## src/rtl/vram_port_arbiter_if.sv

```systemverilog
// Bundle of renderer, CPU-handshake, VRAM and statistics signals around the
// VRAM port arbiter. "slave" is the arbiter's view, "master" the surroundings.
interface vram_port_arbiter_if #(
    parameter int ADDR_W = 14,
    parameter int DATA_W = 32
);
    logic              gpu_req;
    logic [ADDR_W-1:0] gpu_addr;
    logic [DATA_W-1:0] gpu_q;

    logic              cpu_start;
    logic              cpu_we;
    logic [ADDR_W-1:0] cpu_addr;
    logic [DATA_W-1:0] cpu_data;
    logic [DATA_W-1:0] cpu_q;
    logic              cpu_busy;
    logic              cpu_done;

    logic [ADDR_W-1:0] ram_addr;
    logic [DATA_W-1:0] ram_d;
    logic              ram_we;
    logic [DATA_W-1:0] ram_q;

    logic              stat_clear;
    logic [15:0]       stat_wait_max;

    modport slave (
        input  gpu_req, gpu_addr, cpu_start, cpu_we, cpu_addr, cpu_data,
               ram_q, stat_clear,
        output gpu_q, cpu_q, cpu_busy, cpu_done, ram_addr, ram_d, ram_we,
               stat_wait_max
    );

    modport master (
        output gpu_req, gpu_addr, cpu_start, cpu_we, cpu_addr, cpu_data,
               ram_q, stat_clear,
        input  gpu_q, cpu_q, cpu_busy, cpu_done, ram_addr, ram_d, ram_we,
               stat_wait_max
    );
endinterface

```

## src/rtl/vram_port_arbiter.sv

```systemverilog
// Single VRAM port shared between the renderer (strict priority, never
// stalled) and a CPU request/done handshake that uses renderer-idle cycles.
// Also records the longest number of cycles a CPU access waited for the port.
module vram_port_arbiter #(
    parameter int ADDR_W = 14,
    parameter int DATA_W = 32
) (
    input logic                clk,
    input logic                reset_n,
    vram_port_arbiter_if.slave bus
);
    typedef enum logic [1:0] {IDLE, PEND, RDWAIT, DONE} state_t;

    state_t            state_q, state_d;
    logic [ADDR_W-1:0] a_q;
    logic [DATA_W-1:0] dat_q;
    logic              we_q;
    logic [15:0]       wait_q;
    logic [15:0]       stat_q;
    logic [DATA_W-1:0] cpu_q_q;
    logic              issue;

    // The CPU owns the port only in a PEND cycle the renderer leaves idle.
    assign issue = (state_q == PEND) && !bus.gpu_req;

    // State register.
    always_ff @(posedge clk or negedge reset_n) begin
        if (!reset_n) state_q <= IDLE;
        else          state_q <= state_d;
    end

    // Next-state logic; cpu_start outside IDLE is deliberately ignored.
    always_comb begin
        state_d = state_q;
        case (state_q)
            IDLE:    if (bus.cpu_start) state_d = PEND;
            PEND:    if (!bus.gpu_req)  state_d = we_q ? DONE : RDWAIT;
            RDWAIT:  state_d = DONE;
            DONE:    state_d = IDLE;
            default: state_d = IDLE;
        endcase
    end

    // Port mux and handshake outputs, all combinational from state and inputs.
    always_comb begin
        bus.ram_addr      = issue ? a_q : bus.gpu_addr;
        bus.ram_we        = issue ? we_q : 1'b0;
        bus.ram_d         = dat_q;
        bus.gpu_q         = bus.ram_q;
        bus.cpu_q         = cpu_q_q;
        bus.cpu_busy      = (state_q == PEND) || (state_q == RDWAIT);
        bus.cpu_done      = (state_q == DONE);
        bus.stat_wait_max = stat_q;
    end

    // Request latch, wait counter, read-data capture and worst-wait statistic.
    always_ff @(posedge clk or negedge reset_n) begin
        if (!reset_n) begin
            a_q     <= '0;
            dat_q   <= '0;
            we_q    <= 1'b0;
            wait_q  <= '0;
            stat_q  <= '0;
            cpu_q_q <= '0;
        end else begin
            if (state_q == IDLE && bus.cpu_start) begin
                a_q    <= bus.cpu_addr;
                dat_q  <= bus.cpu_data;
                we_q   <= bus.cpu_we;
                wait_q <= '0;
            end else if (state_q == PEND && bus.gpu_req && wait_q != 16'hFFFF) begin
                wait_q <= wait_q + 16'd1;
            end

            // An issuing access overrides a simultaneous clear.
            if (issue) begin
                if (bus.stat_clear || wait_q > stat_q) stat_q <= wait_q;
            end else if (bus.stat_clear) begin
                stat_q <= '0;
            end

            // Synchronous VRAM: data for the issued address arrives in RDWAIT.
            if (state_q == RDWAIT) cpu_q_q <= bus.ram_q;
        end
    end
endmodule

```

## src/flat_wrapper.sv

```systemverilog
// flat-port wrapper written by rule: the top's interface ports become plain ports
module vram_port_arbiter_flat 
#(
    parameter int ADDR_W = 14,
    parameter int DATA_W = 32
)
  (clk, reset_n, bus_gpu_req, bus_gpu_addr, bus_cpu_start, bus_cpu_we, bus_cpu_addr, bus_cpu_data, bus_ram_q, bus_stat_clear, bus_gpu_q, bus_cpu_q, bus_cpu_busy, bus_cpu_done, bus_ram_addr, bus_ram_d, bus_ram_we, bus_stat_wait_max);
  vram_port_arbiter_if #(.ADDR_W(ADDR_W), .DATA_W(DATA_W)) bus_i ();
  input logic clk;
  input logic reset_n;
  input wire logic [$bits(bus_i.gpu_req)-1:0] bus_gpu_req;
  input wire logic [$bits(bus_i.gpu_addr)-1:0] bus_gpu_addr;
  input wire logic [$bits(bus_i.cpu_start)-1:0] bus_cpu_start;
  input wire logic [$bits(bus_i.cpu_we)-1:0] bus_cpu_we;
  input wire logic [$bits(bus_i.cpu_addr)-1:0] bus_cpu_addr;
  input wire logic [$bits(bus_i.cpu_data)-1:0] bus_cpu_data;
  input wire logic [$bits(bus_i.ram_q)-1:0] bus_ram_q;
  input wire logic [$bits(bus_i.stat_clear)-1:0] bus_stat_clear;
  output wire logic [$bits(bus_i.gpu_q)-1:0] bus_gpu_q;
  output wire logic [$bits(bus_i.cpu_q)-1:0] bus_cpu_q;
  output wire logic [$bits(bus_i.cpu_busy)-1:0] bus_cpu_busy;
  output wire logic [$bits(bus_i.cpu_done)-1:0] bus_cpu_done;
  output wire logic [$bits(bus_i.ram_addr)-1:0] bus_ram_addr;
  output wire logic [$bits(bus_i.ram_d)-1:0] bus_ram_d;
  output wire logic [$bits(bus_i.ram_we)-1:0] bus_ram_we;
  output wire logic [$bits(bus_i.stat_wait_max)-1:0] bus_stat_wait_max;
  assign bus_i.gpu_req = bus_gpu_req;
  assign bus_i.gpu_addr = bus_gpu_addr;
  assign bus_i.cpu_start = bus_cpu_start;
  assign bus_i.cpu_we = bus_cpu_we;
  assign bus_i.cpu_addr = bus_cpu_addr;
  assign bus_i.cpu_data = bus_cpu_data;
  assign bus_i.ram_q = bus_ram_q;
  assign bus_i.stat_clear = bus_stat_clear;
  assign bus_gpu_q = bus_i.gpu_q;
  assign bus_cpu_q = bus_i.cpu_q;
  assign bus_cpu_busy = bus_i.cpu_busy;
  assign bus_cpu_done = bus_i.cpu_done;
  assign bus_ram_addr = bus_i.ram_addr;
  assign bus_ram_d = bus_i.ram_d;
  assign bus_ram_we = bus_i.ram_we;
  assign bus_stat_wait_max = bus_i.stat_wait_max;
  vram_port_arbiter #(.ADDR_W(ADDR_W), .DATA_W(DATA_W)) u_core (.clk(clk), .reset_n(reset_n), .bus(bus_i));
endmodule
```

## config.mk

```make
export PLATFORM = ihp-sg13g2
export DESIGN_NAME = vram_port_arbiter_flat
export DESIGN_NICKNAME = d
export VERILOG_FILES = /design/src/rtl/vram_port_arbiter_if.sv /design/src/rtl/vram_port_arbiter.sv /design/src/flat_wrapper.sv
export SDC_FILE = /design/constraint.sdc
export NUM_CORES = 1
export LEC_CHECK = 0
export BUFFER_PORTS_ARGS = -buffer_cell sg13g2_buf_2
export CAP_MARGIN = 0
export CORE_AREA = 24 24 221 224
export DETAILED_ROUTE_END_ITERATION = 10
export DIE_AREA = 0 0 245 248
export HOLD_SLACK_MARGIN = 0.15
export REMOVE_ABC_BUFFERS = 1
export SKIP_CTS_REPAIR_TIMING = 1
export SLEW_MARGIN = 20
export SYNTH_ARGS = -nofsm -noshare
export SYNTH_HDL_FRONTEND = slang
export SYNTH_SLANG_ARGS = --single-unit
```

## constraint.sdc

```tcl
create_clock -name clk -period 2 [get_ports clk]
set_input_delay 0 -clock clk [delete_from_list [all_inputs] [get_ports clk]]
set_output_delay 0 -clock clk [all_outputs]
set_load 0.05 [all_outputs]
```

## ihp-sg13g2_excerpts/config.mk

```make
# Excerpt of ihp-sg13g2/config.mk
# A value set with ?= is a default, which the design's own settings replace.
export DONT_USE_CELLS += \
sg13g2_lgcp_1 \
sg13g2_sighold \
sg13g2_slgcp_1 \
sg13g2_dfrbp_2
export IO_PLACER_V ?= Metal2
export IO_PLACER_H ?= Metal3
export MIN_ROUTING_LAYER    ?= Metal2
export MAX_ROUTING_LAYER    ?= Metal5
```

## ihp-sg13g2_excerpts/tech.lef

```lef
# Excerpt of ihp-sg13g2/lef/sg13g2_tech.lef
LAYER Metal1
  TYPE ROUTING ;
  DIRECTION HORIZONTAL ;
  PITCH 0.42 ;
  WIDTH 0.16 ;
END Metal1
LAYER Metal2
  TYPE ROUTING ;
  DIRECTION VERTICAL ;
  PITCH 0.48 ;
  WIDTH 0.20 ;
END Metal2
LAYER Metal3
  TYPE ROUTING ;
  DIRECTION HORIZONTAL ;
  PITCH 0.42 ;
  WIDTH 0.20 ;
END Metal3
LAYER Metal4
  TYPE ROUTING ;
  DIRECTION VERTICAL ;
  PITCH 0.48 ;
  WIDTH 0.20 ;
END Metal4
LAYER Metal5
  TYPE ROUTING ;
  DIRECTION HORIZONTAL ;
  PITCH 0.42 ;
  WIDTH 0.20 ;
END Metal5
# Excerpt of ihp-sg13g2/lef/sg13g2_stdcell.lef
SITE CoreSite
  CLASS CORE ;
  SIZE 0.48 BY 3.78 ;
END CoreSite
```

## ihp-sg13g2_excerpts/setRC.tcl

```tcl
# Excerpt of ihp-sg13g2/setRC.tcl
# Resistance in kohm and capacitance in pF, per um of wire. Final timing uses extracted values instead.
set_layer_rc -layer Metal2 -resistance 2.53519E-03 -capacitance 1.69121E-04
set_layer_rc -layer Metal3 -resistance 1.54329E-03 -capacitance 1.82832E-04
set_layer_rc -layer Metal4 -resistance 6.31424E-04 -capacitance 1.66454E-04
set_layer_rc -layer Metal5 -resistance 6.84051E-04 -capacitance 8.57431E-05
set_wire_rc -signal -resistance 2.07259E-03 -capacitance 1.73072E-04
set_wire_rc -clock -resistance 2.48603E-03 -capacitance 1.44812E-04
```

## ihp-sg13g2_excerpts/cells.lib

```liberty
/* An excerpt, not the whole library; the values are those that the flow read. It holds, for a
   selection of cell families, the type with the most instances after synthesis of run 1. It also
   covers part of the worst setup path after layout of run 1. Some of that path's arcs have their
   delay table, with only the index points near the path's slews and loads. Where several tables fit
   an arc's edges, the slowest sets its delay; tables that set no delay on this path are left out.
   Other cells, attributes and tables are omitted. */
/* ihp-sg13g2/lib/sg13g2_stdcell_typ_1p20V_25C.lib */
library (sg13g2_stdcell_typ_1p20V_25C) {
  delay_model : table_lookup;
  capacitive_load_unit (1,pf);
  leakage_power_unit : "1pW";
  time_unit : "1ns";
  voltage_unit : "1V";
  input_threshold_pct_fall : 50;
  input_threshold_pct_rise : 50;
  nom_temperature : 25;
  nom_voltage : 1.2;
  output_threshold_pct_fall : 50;
  output_threshold_pct_rise : 50;
  slew_lower_threshold_pct_fall : 20;
  slew_lower_threshold_pct_rise : 20;
  slew_upper_threshold_pct_fall : 80;
  slew_upper_threshold_pct_rise : 80;
  operating_conditions (sg13g2_stdcell_typ_1p20V_25C) {
    process : 1;
    temperature : 25;
    voltage : 1.2;
  }
  lu_table_template (TIMING_DELAY_7x7ds1) {
    variable_1 : input_net_transition;
    variable_2 : total_output_net_capacitance;
  }
  cell (sg13g2_buf_1) {
    area : 7.2576;
    cell_leakage_power : 110.317;
    pin (X) {
      direction : "output";
      function : "A";
      timing () {
        related_pin : "A";
        timing_sense : positive_unate;
        timing_type : combinational;
        cell_rise (TIMING_DELAY_7x7ds1) {
          index_1 ("0.0966, 0.174, 0.3294, 0.6408");
          index_2 ("0.039, 0.0648");
          values ( \
            "0.192875, 0.26469", \
            "0.214343, 0.286279", \
            "0.246186, 0.317797", \
            "0.292117, 0.363637" \
          );
        }
      }
    }
    pin (A) {
      direction : "input";
      capacitance : 0.00226339;
    }
  }
  cell (sg13g2_buf_2) {
    area : 9.072;
    pin (X) {
      direction : "output";
      function : "A";
      timing () {
        related_pin : "A";
        timing_sense : positive_unate;
        timing_type : combinational;
        cell_fall (TIMING_DELAY_7x7ds1) {
          index_1 ("0.0186, 0.0966, 0.174");
          index_2 ("0.0468, 0.078");
          values ( \
            "0.122568, 0.157706", \
            "0.160149, 0.195372", \
            "0.185907, 0.221283" \
          );
        }
      }
    }
    pin (A) {
      direction : "input";
      capacitance : 0.00261926;
    }
  }
  cell (sg13g2_dfrbpq_1) {
    area : 48.9888;
    cell_leakage_power : 510.516;
    pin (Q) {
      direction : "output";
      function : "IQ";
      timing () {
        related_pin : "CLK";
        timing_sense : non_unate;
        timing_type : rising_edge;
        cell_fall (TIMING_DELAY_7x7ds1) {
          index_1 ("0.0186, 0.0966, 0.174");
          index_2 ("0.001, 0.0234");
          values ( \
            "0.154285, 0.209118", \
            "0.191894, 0.246853", \
            "0.217177, 0.272107" \
          );
        }
      }
    }
    pin (CLK) {
      direction : "input";
      capacitance : 0.00276968;
    }
    pin (D) {
      direction : "input";
      capacitance : 0.00141962;
    }
    pin (RESET_B) {
      direction : "input";
      capacitance : 0.00508666;
    }
    ff (IQ,IQN) {
      clear : "RESET_B'";
      clocked_on : "CLK";
      next_state : "D";
    }
  }
  cell (sg13g2_inv_1) {
    area : 5.4432;
    pin (Y) {
      direction : "output";
      function : "!(A)";
      timing () {
        related_pin : "A";
        timing_sense : negative_unate;
        timing_type : combinational;
        cell_rise (TIMING_DELAY_7x7ds1) {
          index_1 ("0.0186, 0.0966, 0.174");
          index_2 ("0.001, 0.0234, 0.039");
          values ( \
            "0.0205647, 0.0848969, 0.128137", \
            "0.0398334, 0.127379, 0.172342", \
            "0.0494593, 0.16103, 0.211237" \
          );
        }
      }
    }
    pin (A) {
      direction : "input";
      capacitance : 0.00286745;
    }
  }
  cell (sg13g2_mux2_1) {
    area : 18.144;
    cell_leakage_power : 246.339;
    pin (X) {
      direction : "output";
      function : "(!S*A0)+(S*A1)";
      timing () {
        related_pin : "S";
        timing_sense : negative_unate;
        timing_type : combinational;
        when : "(A0 * !A1)";
        cell_fall (TIMING_DELAY_7x7ds1) {
          index_1 ("0.0966, 0.174, 0.3294, 0.6408");
          index_2 ("0.001, 0.0234, 0.039");
          values ( \
            "0.171992, 0.237997, 0.274246", \
            "0.193266, 0.259153, 0.295551", \
            "0.223782, 0.289763, 0.326061", \
            "0.268417, 0.334422, 0.370815" \
          );
        }
      }
    }
    pin (A0) {
      direction : "input";
      capacitance : 0.00278055;
    }
    pin (A1) {
      direction : "input";
      capacitance : 0.00288461;
    }
    pin (S) {
      direction : "input";
      capacitance : 0.00505031;
    }
  }
  cell (sg13g2_nand2_1) {
    area : 7.2576;
    pin (Y) {
      direction : "output";
      function : "!(A*B)";
      timing () {
        related_pin : "B";
        timing_sense : negative_unate;
        timing_type : combinational;
        cell_fall (TIMING_DELAY_7x7ds1) {
          index_1 ("0.0186, 0.0966, 0.174");
          index_2 ("0.0234, 0.039");
          values ( \
            "0.128175, 0.191859", \
            "0.16506, 0.229528", \
            "0.196359, 0.264002" \
          );
        }
      }
    }
    pin (A) {
      direction : "input";
      capacitance : 0.00288593;
    }
    pin (B) {
      direction : "input";
      capacitance : 0.00297812;
    }
  }
  cell (sg13g2_nor2_1) {
    area : 7.2576;
    cell_leakage_power : 82.9235;
    pin (Y) {
      direction : "output";
      function : "!(A+B)";
      timing () {
        related_pin : "B";
        timing_sense : negative_unate;
        timing_type : combinational;
        cell_rise (TIMING_DELAY_7x7ds1) {
          index_1 ("0.0186, 0.0966, 0.174, 0.3294");
          index_2 ("0.001, 0.0234");
          values ( \
            "0.0354437, 0.167884", \
            "0.0583183, 0.203188", \
            "0.0706742, 0.236449", \
            "0.0875366, 0.294866" \
          );
        }
      }
    }
    pin (A) {
      direction : "input";
      capacitance : 0.00304068;
    }
    pin (B) {
      direction : "input";
      capacitance : 0.00291906;
    }
  }
}
```

* After elaboration in Yosys (flattened, before gate mapping)
Cells that the tools add are included.
Word-level totals: input bits 98, bits in registers 113, word-level logic and storage cells 39, output and inout bits 129
Operators by class: equality and inequality tests 7, add/sub/neg operators 1, reductions and logical operators 12, mux-type cells 11, order comparisons 1
Operator list (number):
- 16-bit 2-to-1 mux | 5
- 16-bit by 1-bit adder with 16-bit output (second input constant) | 1
- 16-bit > comparator | 1
- 16-bit != test (second input constant) | 1
- 14-bit 2-to-1 mux | 1
- 2-bit one-hot mux with 4 select lines | 1
- 2-bit != test (second input constant) | 3
- 2-bit == test (second input constant) | 2
- 1-bit logical AND | 4
- 2-bit 2-to-1 mux | 2
- 2-bit AND reduction | 2
- 2-bit nonzero test | 2
- 2-bit by 1-bit == test with 1-bit output (second input constant) | 1
- 2-bit zero test | 1
- 1-bit logical OR | 2
- 1-bit 2-to-1 mux | 2
- 1-bit zero test | 1

* Depth between registers and ports, before layout
Gate-level depths: netlist of run 1.
depth after elaboration 5, mapped depth 10, mapped depth without buffers 7

* Worst setup path before layout of run 1
No wires, ideal clock.
path type reg-to-reg, start register u_core.stat_q[10], in the netlist u_core.bus.stat_wait_max[10], end register u_core.stat_q[11], in the netlist u_core.bus.stat_wait_max[11], cell stages (with the launch flop) 10, setup time 124 ps, setup slack 367 ps, clock period less this slack 1633 ps, data required time 1876 ps, arrival 1509 ps, cell sequence dfrbpq_1 > xnor2_1 > and4_1 > nand3_1 > or4_1 > a21o_1 > a221oi_1 > buf_8 > buf_16 > mux2_1
On the way: cells in the longest elaborated chain, start to end 4
RTL lines:
- start: declaration | RTL line vram_port_arbiter.sv:19 | logic [15:0] stat_q;
- start signal: assignment | RTL line vram_port_arbiter.sv:77 | if (bus.stat_clear || wait_q > stat_q) stat_q <= wait_q;
- 16-bit > comparator | RTL line vram_port_arbiter.sv:77
- 1-bit logical OR | RTL line vram_port_arbiter.sv:77
- 2-bit != test (no line)
- 2-bit AND reduction (no line)
No other way between the ends. A chain may end at the register's enable or synchronous reset.

* Final worst setup path of run 1
start register u_core.state_q[1], end output bus_ram_addr[8]
On the way: cells in the longest elaborated chain, start to end 3
RTL lines:
- start: declaration | RTL line vram_port_arbiter.sv:14 | state_t state_q, state_d;
- start signal: assignment | RTL line vram_port_arbiter.sv:29 | else state_q <= state_d;
- 2-bit by 1-bit == test with 1-bit output | RTL line vram_port_arbiter.sv:24 | assign issue = (state_q == PEND) && !bus.gpu_req;
- 1-bit logical AND | RTL line vram_port_arbiter.sv:24
- 14-bit 2-to-1 mux | RTL line vram_port_arbiter.sv:46 | bus.ram_addr = issue ? a_q : bus.gpu_addr;
- end: declaration | RTL line flat_wrapper.sv:23 | output wire logic [$bits(bus_i.ram_addr)-1:0] bus_ram_addr;
No other way between the ends.

* The excerpt's cells in the synthesized netlist of run 1
Instances and area:
- dfrbpq_1 | number 113, area 5535.7 um^2
- mux2_1 | number 103, area 1868.8 um^2
- buf_1 | number 46, area 333.8 um^2
- nor2_1 | number 20, area 145.2 um^2
- nand2_1 | number 11, area 79.8 um^2
- inv_1 | number 9, area 49.0 um^2
- buf_2 | number 1, area 9.1 um^2
- other types (25) | number 130, area 1558.5 um^2
- all cells | number 433, area 9580.0 um^2

* Slew, load and delay along the final worst setup path of run 1
Loads are pin plus wire capacitance. Wire resistance can move a delay away from a plain table lookup.
Start of the path: path type reg-to-output, clock arrival at the launching flip-flop 0.3586 ns
Arcs:
- dfrbpq_1 | timing arc CLK -> Q, edges rise -> fall, input wire delay 0.0000 ns, input transition 0.0223 ns, fanout 5, output load 0.0200 pF, arc delay 0.2024 ns
- inv_1 | timing arc A -> Y, edges fall -> rise, input wire delay 0.0001 ns, input transition 0.0690 ns, fanout 3, output load 0.0151 pF, arc delay 0.0828 ns
- nand2_1 | timing arc B -> Y, edges rise -> fall, input wire delay 0.0001 ns, input transition 0.0758 ns, fanout 5, output load 0.0272 pF, arc delay 0.1706 ns
- nor2_1 | timing arc B -> Y, edges fall -> rise, input wire delay 0.0006 ns, input transition 0.1723 ns, fanout 2, output load 0.0074 pF, arc delay 0.1175 ns
- buf_1 | timing arc A -> X, edges rise -> rise, input wire delay 0.0000 ns, input transition 0.0995 ns, fanout 8, output load 0.0517 pF, arc delay 0.2285 ns
- buf_1 | timing arc A -> X, edges rise -> rise, input wire delay 0.0015 ns, input transition 0.2153 ns, fanout 8, output load 0.0485 pF, arc delay 0.2488 ns
- mux2_1 | timing arc S -> X, edges rise -> fall, input wire delay 0.0008 ns, input transition 0.2026 ns, fanout 1, output load 0.0055 pF, arc delay 0.2122 ns
- buf_2 | timing arc A -> X, edges fall -> fall, input wire delay 0.0001 ns, input transition 0.0413 ns, fanout 1, output load 0.0554 pF, arc delay 0.1424 ns
At the end point: arrival 1.7682 ns, data required time 2.0000 ns, setup slack 0.2318 ns

==> flow_summary.yaml, run 1 <==
route:
  wire_per_inst_um: 33.6
  vias: 4306
  top_layer_used: "Metal4"
  metal4_length_um: 247
  drc: 0
  wl_mm: 26.6
  wl_metal2_mm: 15.3
  wl_metal3_mm: 11.0
  drt_iter0_drc: 200
  vias_per_cell: 5.44
  firstDrtPassIters: 4
  ant_nets: 0
setup_path:
  cp_common_cell: "buf_1"
  r2r_setup_slack_ns: 0.29
  crit_arrival_ns: 1.77
  reg2regPathDepth: 9
  r2r-end: "u_core.bus.stat_wait_max[13]"
  cp.required_ns: 2.00
  r2r-start: "u_core.wait_q[10]"
  end_kind: "output port"
  cp_slowest_cell: "buf_1"
  path_max_fanout: 8
  critPathKind: "reg2out"
  slowest_delay_ns: 0.25
  critPathLaunchType: "flip-flop"
  path_cells: "inv_1 > nand2_1 > nor2_1 > buf_1 > buf_1 > mux2_1 > buf_2"
final_layout:
  post-route-cell-area_sq_um: 14400
  mostFrequentLayoutCells: "buf_2 (230), dfrbpq_1 (113), mux2_1 (103)"
  area_growth_syn_to_layout_pct: 50.0
  layout_commonest_cell: "buf_2"
  diodes: 0
  final_nets: 876
  final_layout_size_suffix_gt1_share_pct: 36.3
  fin_util_pct: 37.1
hold_path:
  worstHoldEndpoint: "u_core.a_q[5]"
  min_path_type: "in2reg"
  worst_hold_startpoint: "bus_cpu_addr[5]"
  hold_depth: 3
sta:
  setup_ws_ns: 0.232
  rsz0062_at_grt: "no"
  drv_fanout: 1
  period_share_pct: 88.4
  fmax_mhz: 566
  finalHoldViolCount: 0
  fin_crit_ns: 1.77
  clock_skew_ns: 0.00608
  slew_headroom_pct: 89.4
  worstMarginPinSlew_ns: 0.265
  whs_ns: 0.188
  setup_viol: 0
  slew_violations: 0
  fin_setup_tns_ns: 0
floorplanning:
  coreArea_sq_um: 38700
  initial_core_util_pct: 24.8
  die-area_sq_um: 60800
  die_h_um: 248
  nWellTaps: 0
  std_cell_rows: 52
  ioPinCount: 227
  die_x_um: 245
logic_synthesis:
  synth-warning-count: 1
  synth_area_sq_um: 9580
  synth-seq-area-share_pct: 57.8
  synth.distinct_cells: 32
  avgSynthCellArea_sq_um: 22.1
  ys_ff_latch: 113
  syn_inst: 433
clocking:
  cts_root_buffer: "buf_8"
  worstSkewPairLatency_ns: 0.36
  clk_pin_slew_ns: 0.02
  cts_sinks: 113
  clock_path_buffers: 3
  cts_tree: "built"
  htree_levels: 5
  cts-buffers-inserted: 49
global_routing:
  grt_remaining_overflow: 0
  grt_use_total_pct: 5.16
  grt_pass1_vias: 4325
  grt_max_degree: 17
  grt_pass1_wl_mm: 34.8
  antenna_found_initial: 0
placed_design:
  port_buffers: 226
  place_ws_ns: 0.310
  dp_hpwl_mm: 19.4
  placed_cell_area_sq_um: 11400
  gp_congestion: 0.583
pwr:
  powerDensity_nw_per_um2: 799
  vdd_ir_drop_max_v: 0.0114
  leakage_nw: 1650
job:
  maxCapViolCount: 0
run_status:
  outcome: "finished, violations left"
  violations: "fanout limit"
==> Yosys cell counts, drive strengths merged <==
master / instances / area share (%)
a21o: 2 / 0.27
nor2b: 13 / 1.2
nor2: 20 / 1.5
or3: 1 / 0.13
inv: 9 / 0.51
buf: 56 / 5.5
xnor2: 10 / 1.5
nand2: 11 / 0.83
or4: 3 / 0.45
and2: 17 / 1.6
or2: 3 / 0.28
nand3b: 2 / 0.27
o21ai: 5 / 0.47
nor3: 9 / 0.85
nand4: 1 / 0.11
nand3: 6 / 0.57
a21oi: 4 / 0.44
nor4: 3 / 0.34
and3: 3 / 0.40
and4: 2 / 0.30
a22oi: 1 / 0.11
dfrbpq: 113 / 58
nand2b: 15 / 1.4
xor2: 9 / 1.4
mux2: 109 / 21
a221oi: 6 / 0.91
==> critical path, delay by kind of cell, from the launching register on <==
| family | cells | cell delay (ns) |
|---|---|---|
| buffers and inverters | 4 | 0.70 |
| and+or+nand+nor | 2 | 0.29 |
| DFF | 1 | 0.20 |
| muxes | 1 | 0.21 |
==> state kept, by name (all words and copies together), names as in the netlist <==
name	cells
u_core.bus.ram_d	32
u_core.bus.cpu_q	32
u_core.we_q	1
u_core.bus.stat_wait_max	16
u_core.a_q	14
u_core.state_q	2
u_core.wait_q	16
==> metal layers <==
| layer | track usage [%] | up-vias |
|---|---|---|
| Metal1 | - | 2250 |
| Metal4 | 0 | 0 |
| Metal5 | 0 | - |
| Metal3 | 8.36 | 40 |
| Metal2 | 12.7 | 2016 |
==> cell families (layout without fill, tap and decap cells) <==
family                    after synthesis  in the layout  synth area share (%)
muxes                                 109            109                  20.8
and+or+nand+nor                       109            109                  10.3
DFF                                   113            113                  57.8
AOI/OAI and AO/OA                      18             18                  2.20
buffers and inverters                  65            423                  6.06
xor gates and xnor gates               19             19                  2.88
==> report_power, final <==
part	total (mW)	switching (mW)	internal, mW
combinational	3.58	2.16	1.42
sequential	4.57	0.317	4.25
clock	3.33	0.942	2.39
total	11.5	3.41	8.06
==> area by class of cell <==
class	count	area, sq um
repair buffers	350	3740
inverters	9	49.0
fillers	2353	24300
flip-flops and latches	113	5540
multi-input cells	255	3460
clock buffers	49	1500
clock inverters	15	81.6
==> how the worst max path moves through the flow <==
| stage | start | end | slack (ns) | cells past startpoint |
|---|---|---|---|---|
| finish | u_core.state_q[1] | bus_ram_addr[8] | 0.23 | 7 |
| global route | u_core.state_q[1] | bus_ram_addr[2] | 0.07 | 7 |
| CTS | u_core.state_q[1] | bus_ram_addr[8] | 0.19 | 7 |
| detailed placement | u_core.wait_q[10] | u_core.bus.stat_wait_max[11] | 0.31 | 9 |
| global placement | u_core.wait_q[10] | u_core.bus.stat_wait_max[11] | 0.33 | 9 |
| floorplan | u_core.state_q[1] | u_core.bus.stat_wait_max[0] | -0.31 | 6 |
==> through the flow <==
stage / cells / power, mW
final: 791 / 11.5
after global routing: 791 / 11.9
after CTS: 706 / 11.4
after detailed placement: 642 / 8.05
after global placement: 642 / 8.03
after floorplan: 377 / 6.94
Note: power is estimated with default switching activity, not from simulation.
==> run 2: changes to the inputs <==
- MAX_ROUTING_LAYER: unset -> Metal4
==> run 2 against run 1 <==
- the run still ends with fanout limit unresolved
- utilization unchanged
- clock skew hardly changed
- final cell count is the same
- sequential cell count stayed put
- critical path depth down 1
- first-iteration DRC count shrank 4.5%
- maximum frequency up 0.72%
- worst hold slack improved by 0.00073 ns
- critical path type unchanged
- critical endpoint unchanged
==> flow_summary.yaml, run 2 (same netlist as run 1, synthesis figures left out) <==
route:
  vias_per_cell: 5.52
  metal4_length_um: 239
  wl_metal3_mm: 11.1
  drt_iter0_drc: 191
  drc: 0
  wire_per_inst_um: 33.7
  wl_metal2_mm: 15.3
  firstDrtPassIters: 4
  ant_nets: 0
  wl_mm: 26.7
  vias: 4363
setup_path:
  crit_arrival_ns: 1.76
  end_kind: "output port"
  path_max_fanout: 8
  reg2regPathDepth: 9
  critPathKind: "reg2out"
  critPathLaunchType: "flip-flop"
  cp.required_ns: 2.00
clocking:
  worstSkewPairLatency_ns: 0.36
  cts_root_buffer: "buf_8"
  cts-buffers-inserted: 49
  cts_sinks: 113
  clock_path_buffers: 3
  htree_levels: 5
  cts_tree: "built"
  clk_pin_slew_ns: 0.02
sta:
  worstMarginPinSlew_ns: 0.267
  setup_viol: 0
  drv_fanout: 1
  fmax_mhz: 570
  fin_crit_ns: 1.76
  slew_violations: 0
  setup_ws_ns: 0.244
  whs_ns: 0.189
  fin_setup_tns_ns: 0
  rsz0062_at_grt: "no"
  finalHoldViolCount: 0
  clock_skew_ns: 0.00633
  period_share_pct: 87.8
  slew_headroom_pct: 89.4
placed_design:
  gp_congestion: 0.730
  dp_hpwl_mm: 19.4
  place_ws_ns: 0.310
  port_buffers: 226
floorplanning:
  coreArea_sq_um: 38700
  nWellTaps: 0
  die_h_um: 248
  die_x_um: 245
  ioPinCount: 227
  std_cell_rows: 52
  die-area_sq_um: 60800
  initial_core_util_pct: 24.8
hold_path:
  min_path_type: "in2reg"
  hold_depth: 3
run_status:
  violations: "fanout limit"
  outcome: "finished, violations left"
pwr:
  leakage_nw: 1650
  report.power.total_mw: 11.5
  powerDensity_nw_per_um2: 799
  vdd_ir_drop_max_v: 0.0114
final_layout:
  area_growth_syn_to_layout_pct: 50.0
  diodes: 0
  fin_util_pct: 37.1
  mostFrequentLayoutCells: "buf_2 (230), dfrbpq_1 (113), mux2_1 (103)"
  final_layout_size_suffix_gt1_share_pct: 36.3
  layout_commonest_cell: "buf_2"
  final_nets: 876
global_routing:
  grt_pass1_vias: 4355
  grt_use_total_pct: 7.14
  antenna_found_initial: 0
  grt_remaining_overflow: 0
  grt_pass1_wl_mm: 34.8
  grt_max_degree: 17
job:
  maxCapViolCount: 0
==> run 2: per-layer routing <==
layer,track usage (%),vias up,share of wire (%)
Metal1,-,2251,-
Metal2,12.8,2073,58
Metal3,8.33,39,42
Metal4,0,0,0.90
Metal5,-,-,0
==> run 2: path summary, 6_finish.rpt <==
kind | startpoint | slack [ns] | end
worst min register to register | u_core.bus.cpu_q[26] | 0.31 | u_core.bus.cpu_q[26]
worst min-delay path | bus_cpu_addr[5] | 0.19 | u_core.a_q[5]
min in group asynchronous | reset_n | 0.25 | u_core.bus.stat_wait_max[3]
max in group asynchronous | reset_n | 1.00 | u_core.a_q[11]
worst max-delay path | u_core.state_q[0] | 0.24 | bus_ram_addr[8]
worst max register to register | u_core.wait_q[10] | 0.30 | u_core.bus.stat_wait_max[13]
==> run 2: area by class of cell <==
class / instances / area [sq um]
Sequential cell: 113 / 5540
Multi-Input combinational cell: 255 / 3460
Fill cell: 2353 / 24300
Timing Repair Buffer: 350 / 3740
Inverter: 9 / 49.0
Clock inverter: 15 / 81.6
Clock buffer: 49 / 1500
==> run 2: where the power goes <==
group / internal, mW / switching [mW]
registers: 4.25 / 0.321
clock network: 2.39 / 0.935
logic: 1.42 / 2.16
==> run 2: critical path, stage by stage, from the launching register on <==
cell,delay (ns)
dfrbpq_1,0.25
nand2_1,0.19
nor2_1,0.11
buf_1,0.23
buf_1,0.25
mux2_1,0.21
buf_2,0.14
==> run 2: metrics by stage <==
stage	std cells	cell area (sq um)
2_1_floorplan	377	9050
4_1_cts	706	13000
6_report	791	14400
5_1_grt	791	14400
3_3_place_gp	642	11400
3_5_place_dp	642	11400
==> run 3: changes to the inputs <==
- CELL_PAD_IN_SITES_DETAIL_PLACEMENT: unset -> 1
- CELL_PAD_IN_SITES_GLOBAL_PLACEMENT: unset -> 1
- PLACE_DENSITY_LB_ADDON: unset -> 0.1
==> run 3 against run 2 <==
- the run still ends with fanout limit unresolved
- die area did not move
- via count fell by 1.2%
- register-to-register slack barely moved
- power rose by 0.49%
- count of clock-buffer cells in the layout did not move
- final area barely moved
- maximum frequency rose by 0.59%
- sequential share of layout area barely moved
- largest cell class unchanged
==> flow_summary.yaml, run 3 (same netlist as run 1, synthesis figures left out) <==
floorplanning:
  coreArea_sq_um: 38700
  ioPinCount: 227
  die-area_sq_um: 60800
  initial_core_util_pct: 24.8
  die_x_um: 245
  nWellTaps: 0
  std_cell_rows: 52
  die_h_um: 248
clocking:
  clock_path_buffers: 3
  cts_root_buffer: "buf_8"
  cts_sinks: 113
  cts-buffers-inserted: 49
  htree_levels: 5
  worstSkewPairLatency_ns: 0.37
  clk_pin_slew_ns: 0.02
  cts_tree: "built"
sta:
  slew_violations: 0
  finalHoldViolCount: 0
  drv_fanout: 1
  period_share_pct: 87.3
  slew_headroom_pct: 84.4
  worstMarginPinSlew_ns: 0.392
  setup_ws_ns: 0.255
  fmax_mhz: 573
  fin_setup_tns_ns: 0
  setup_viol: 0
  whs_ns: 0.167
  rsz0062_at_grt: "no"
  fin_crit_ns: 1.75
  clock_skew_ns: 0.00626
setup_path:
  crit_arrival_ns: 1.75
  r2r-start: "u_core.wait_q[10]"
  slowest_delay_ns: 0.21
  end_kind: "output port"
  reg2regPathDepth: 8
  cp.buffers_inverters: 5
  path_cells: "inv_1 > nand2_2 > nor2_1 > buf_2 > buf_1 > buf_2 > mux2_1 > buf_2"
  cp.required_ns: 2.00
  r2r-end: "u_core.bus.stat_wait_max[2]"
  path_max_fanout: 8
  critPathKind: "reg2out"
  r2r_setup_slack_ns: 0.31
  critPathLaunchType: "flip-flop"
  crit_family: "buffers and inverters"
  cp_slowest_cell: "dfrbpq_1"
  cp_common_cell: "buf_2"
run_status:
  outcome: "finished, violations left"
  violations: "fanout limit"
global_routing:
  antenna_found_initial: 0
  grt_remaining_overflow: 0
  grt_max_degree: 17
  grt_pass1_wl_mm: 37.8
  grt_use_total_pct: 7.89
  grt_pass1_vias: 4599
pwr:
  report.power.total_mw: 11.5
  powerDensity_nw_per_um2: 802
  vdd_ir_drop_max_v: 0.0122
  leakage_nw: 1590
final_layout:
  area_growth_syn_to_layout_pct: 50.1
  final_nets: 878
  layout_commonest_cell: "buf_2"
  final_cells: 793
  fin_util_pct: 37.2
  fillers: 2590
  final_layout_size_suffix_gt1_share_pct: 35.9
  diodes: 0
  post-route-cell-area_sq_um: 14400
  mostFrequentLayoutCells: "buf_2 (228), dfrbpq_1 (113), mux2_1 (103)"
route:
  wire_per_inst_um: 35.9
  vias: 4311
  wl_metal3_mm: 14.0
  vias_per_cell: 5.44
  ant_nets: 0
  wl_mm: 28.5
  firstDrtPassIters: 4
  drt_iter0_drc: 138
  metal4_length_um: 45
  wl_metal2_mm: 14.4
  drc: 0
hold_path:
  worstHoldEndpoint: "u_core.bus.stat_wait_max[9]"
  min_path_type: "in2reg"
  hold_depth: 5
  worst_hold_startpoint: "bus_stat_clear"
placed_design:
  port_buffers: 226
  dp_hpwl_mm: 21.4
  place_ws_ns: 0.306
  dp.cells: 644
  placed_cell_area_sq_um: 11400
  gp_congestion: 0.783
job:
  maxCapViolCount: 0
[run 3: worst max path at each step]
stage	from	slack [ns]	endpoint	cells after the start
floorplan	u_core.state_q[1]	-0.31	u_core.bus.stat_wait_max[0]	6
global placement	u_core.wait_q[10]	0.33	u_core.bus.stat_wait_max[10]	8
detailed placement	u_core.wait_q[10]	0.31	u_core.bus.stat_wait_max[2]	8
CTS	u_core.state_q[0]	0.05	bus_ram_addr[6]	7
global route	u_core.state_q[1]	0.07	bus_ram_addr[6]	8
finish	u_core.state_q[1]	0.25	bus_ram_addr[6]	8
[run 3: layout make-up]
cell class / instances / area, sq um / area share, %
sequential: 113 / 5540 / 38.5
timing repair buffer: 352 / 3740 / 26.0
multi-input combinational: 255 / 3470 / 24.1
clock buffer: 49 / 1500 / 10.5
clock inverter: 15 / 81.6 / 0.568
inverter: 9 / 49.0 / 0.341
[run 3: worst min-delay path: cells and delay by family]
family / cells / cell delay, ns
AOI/OAI and AO/OA: 1 / 0.06
muxes: 1 / 0.12
and+or+nand+nor: 1 / 0.06
buffers and inverters: 2 / 0.23
[run 3: layer usage]
layer   up-vias  part of all wire [%]  global-route usage, %
Metal2     2051                    51                   12.4
Metal3       10                    49                   10.5
Metal5        -                     0                      -
Metal1     2250                     -                      -
Metal4        0                  0.16                      0
[run 3: power by group]
group | internal, mW | switching (mW) | total [mW]
registers | 4.25 | 0.307 | 4.56
clock network | 2.39 | 0.948 | 3.34
logic | 1.44 | 2.19 | 3.64
total | 8.08 | 3.45 | 11.5
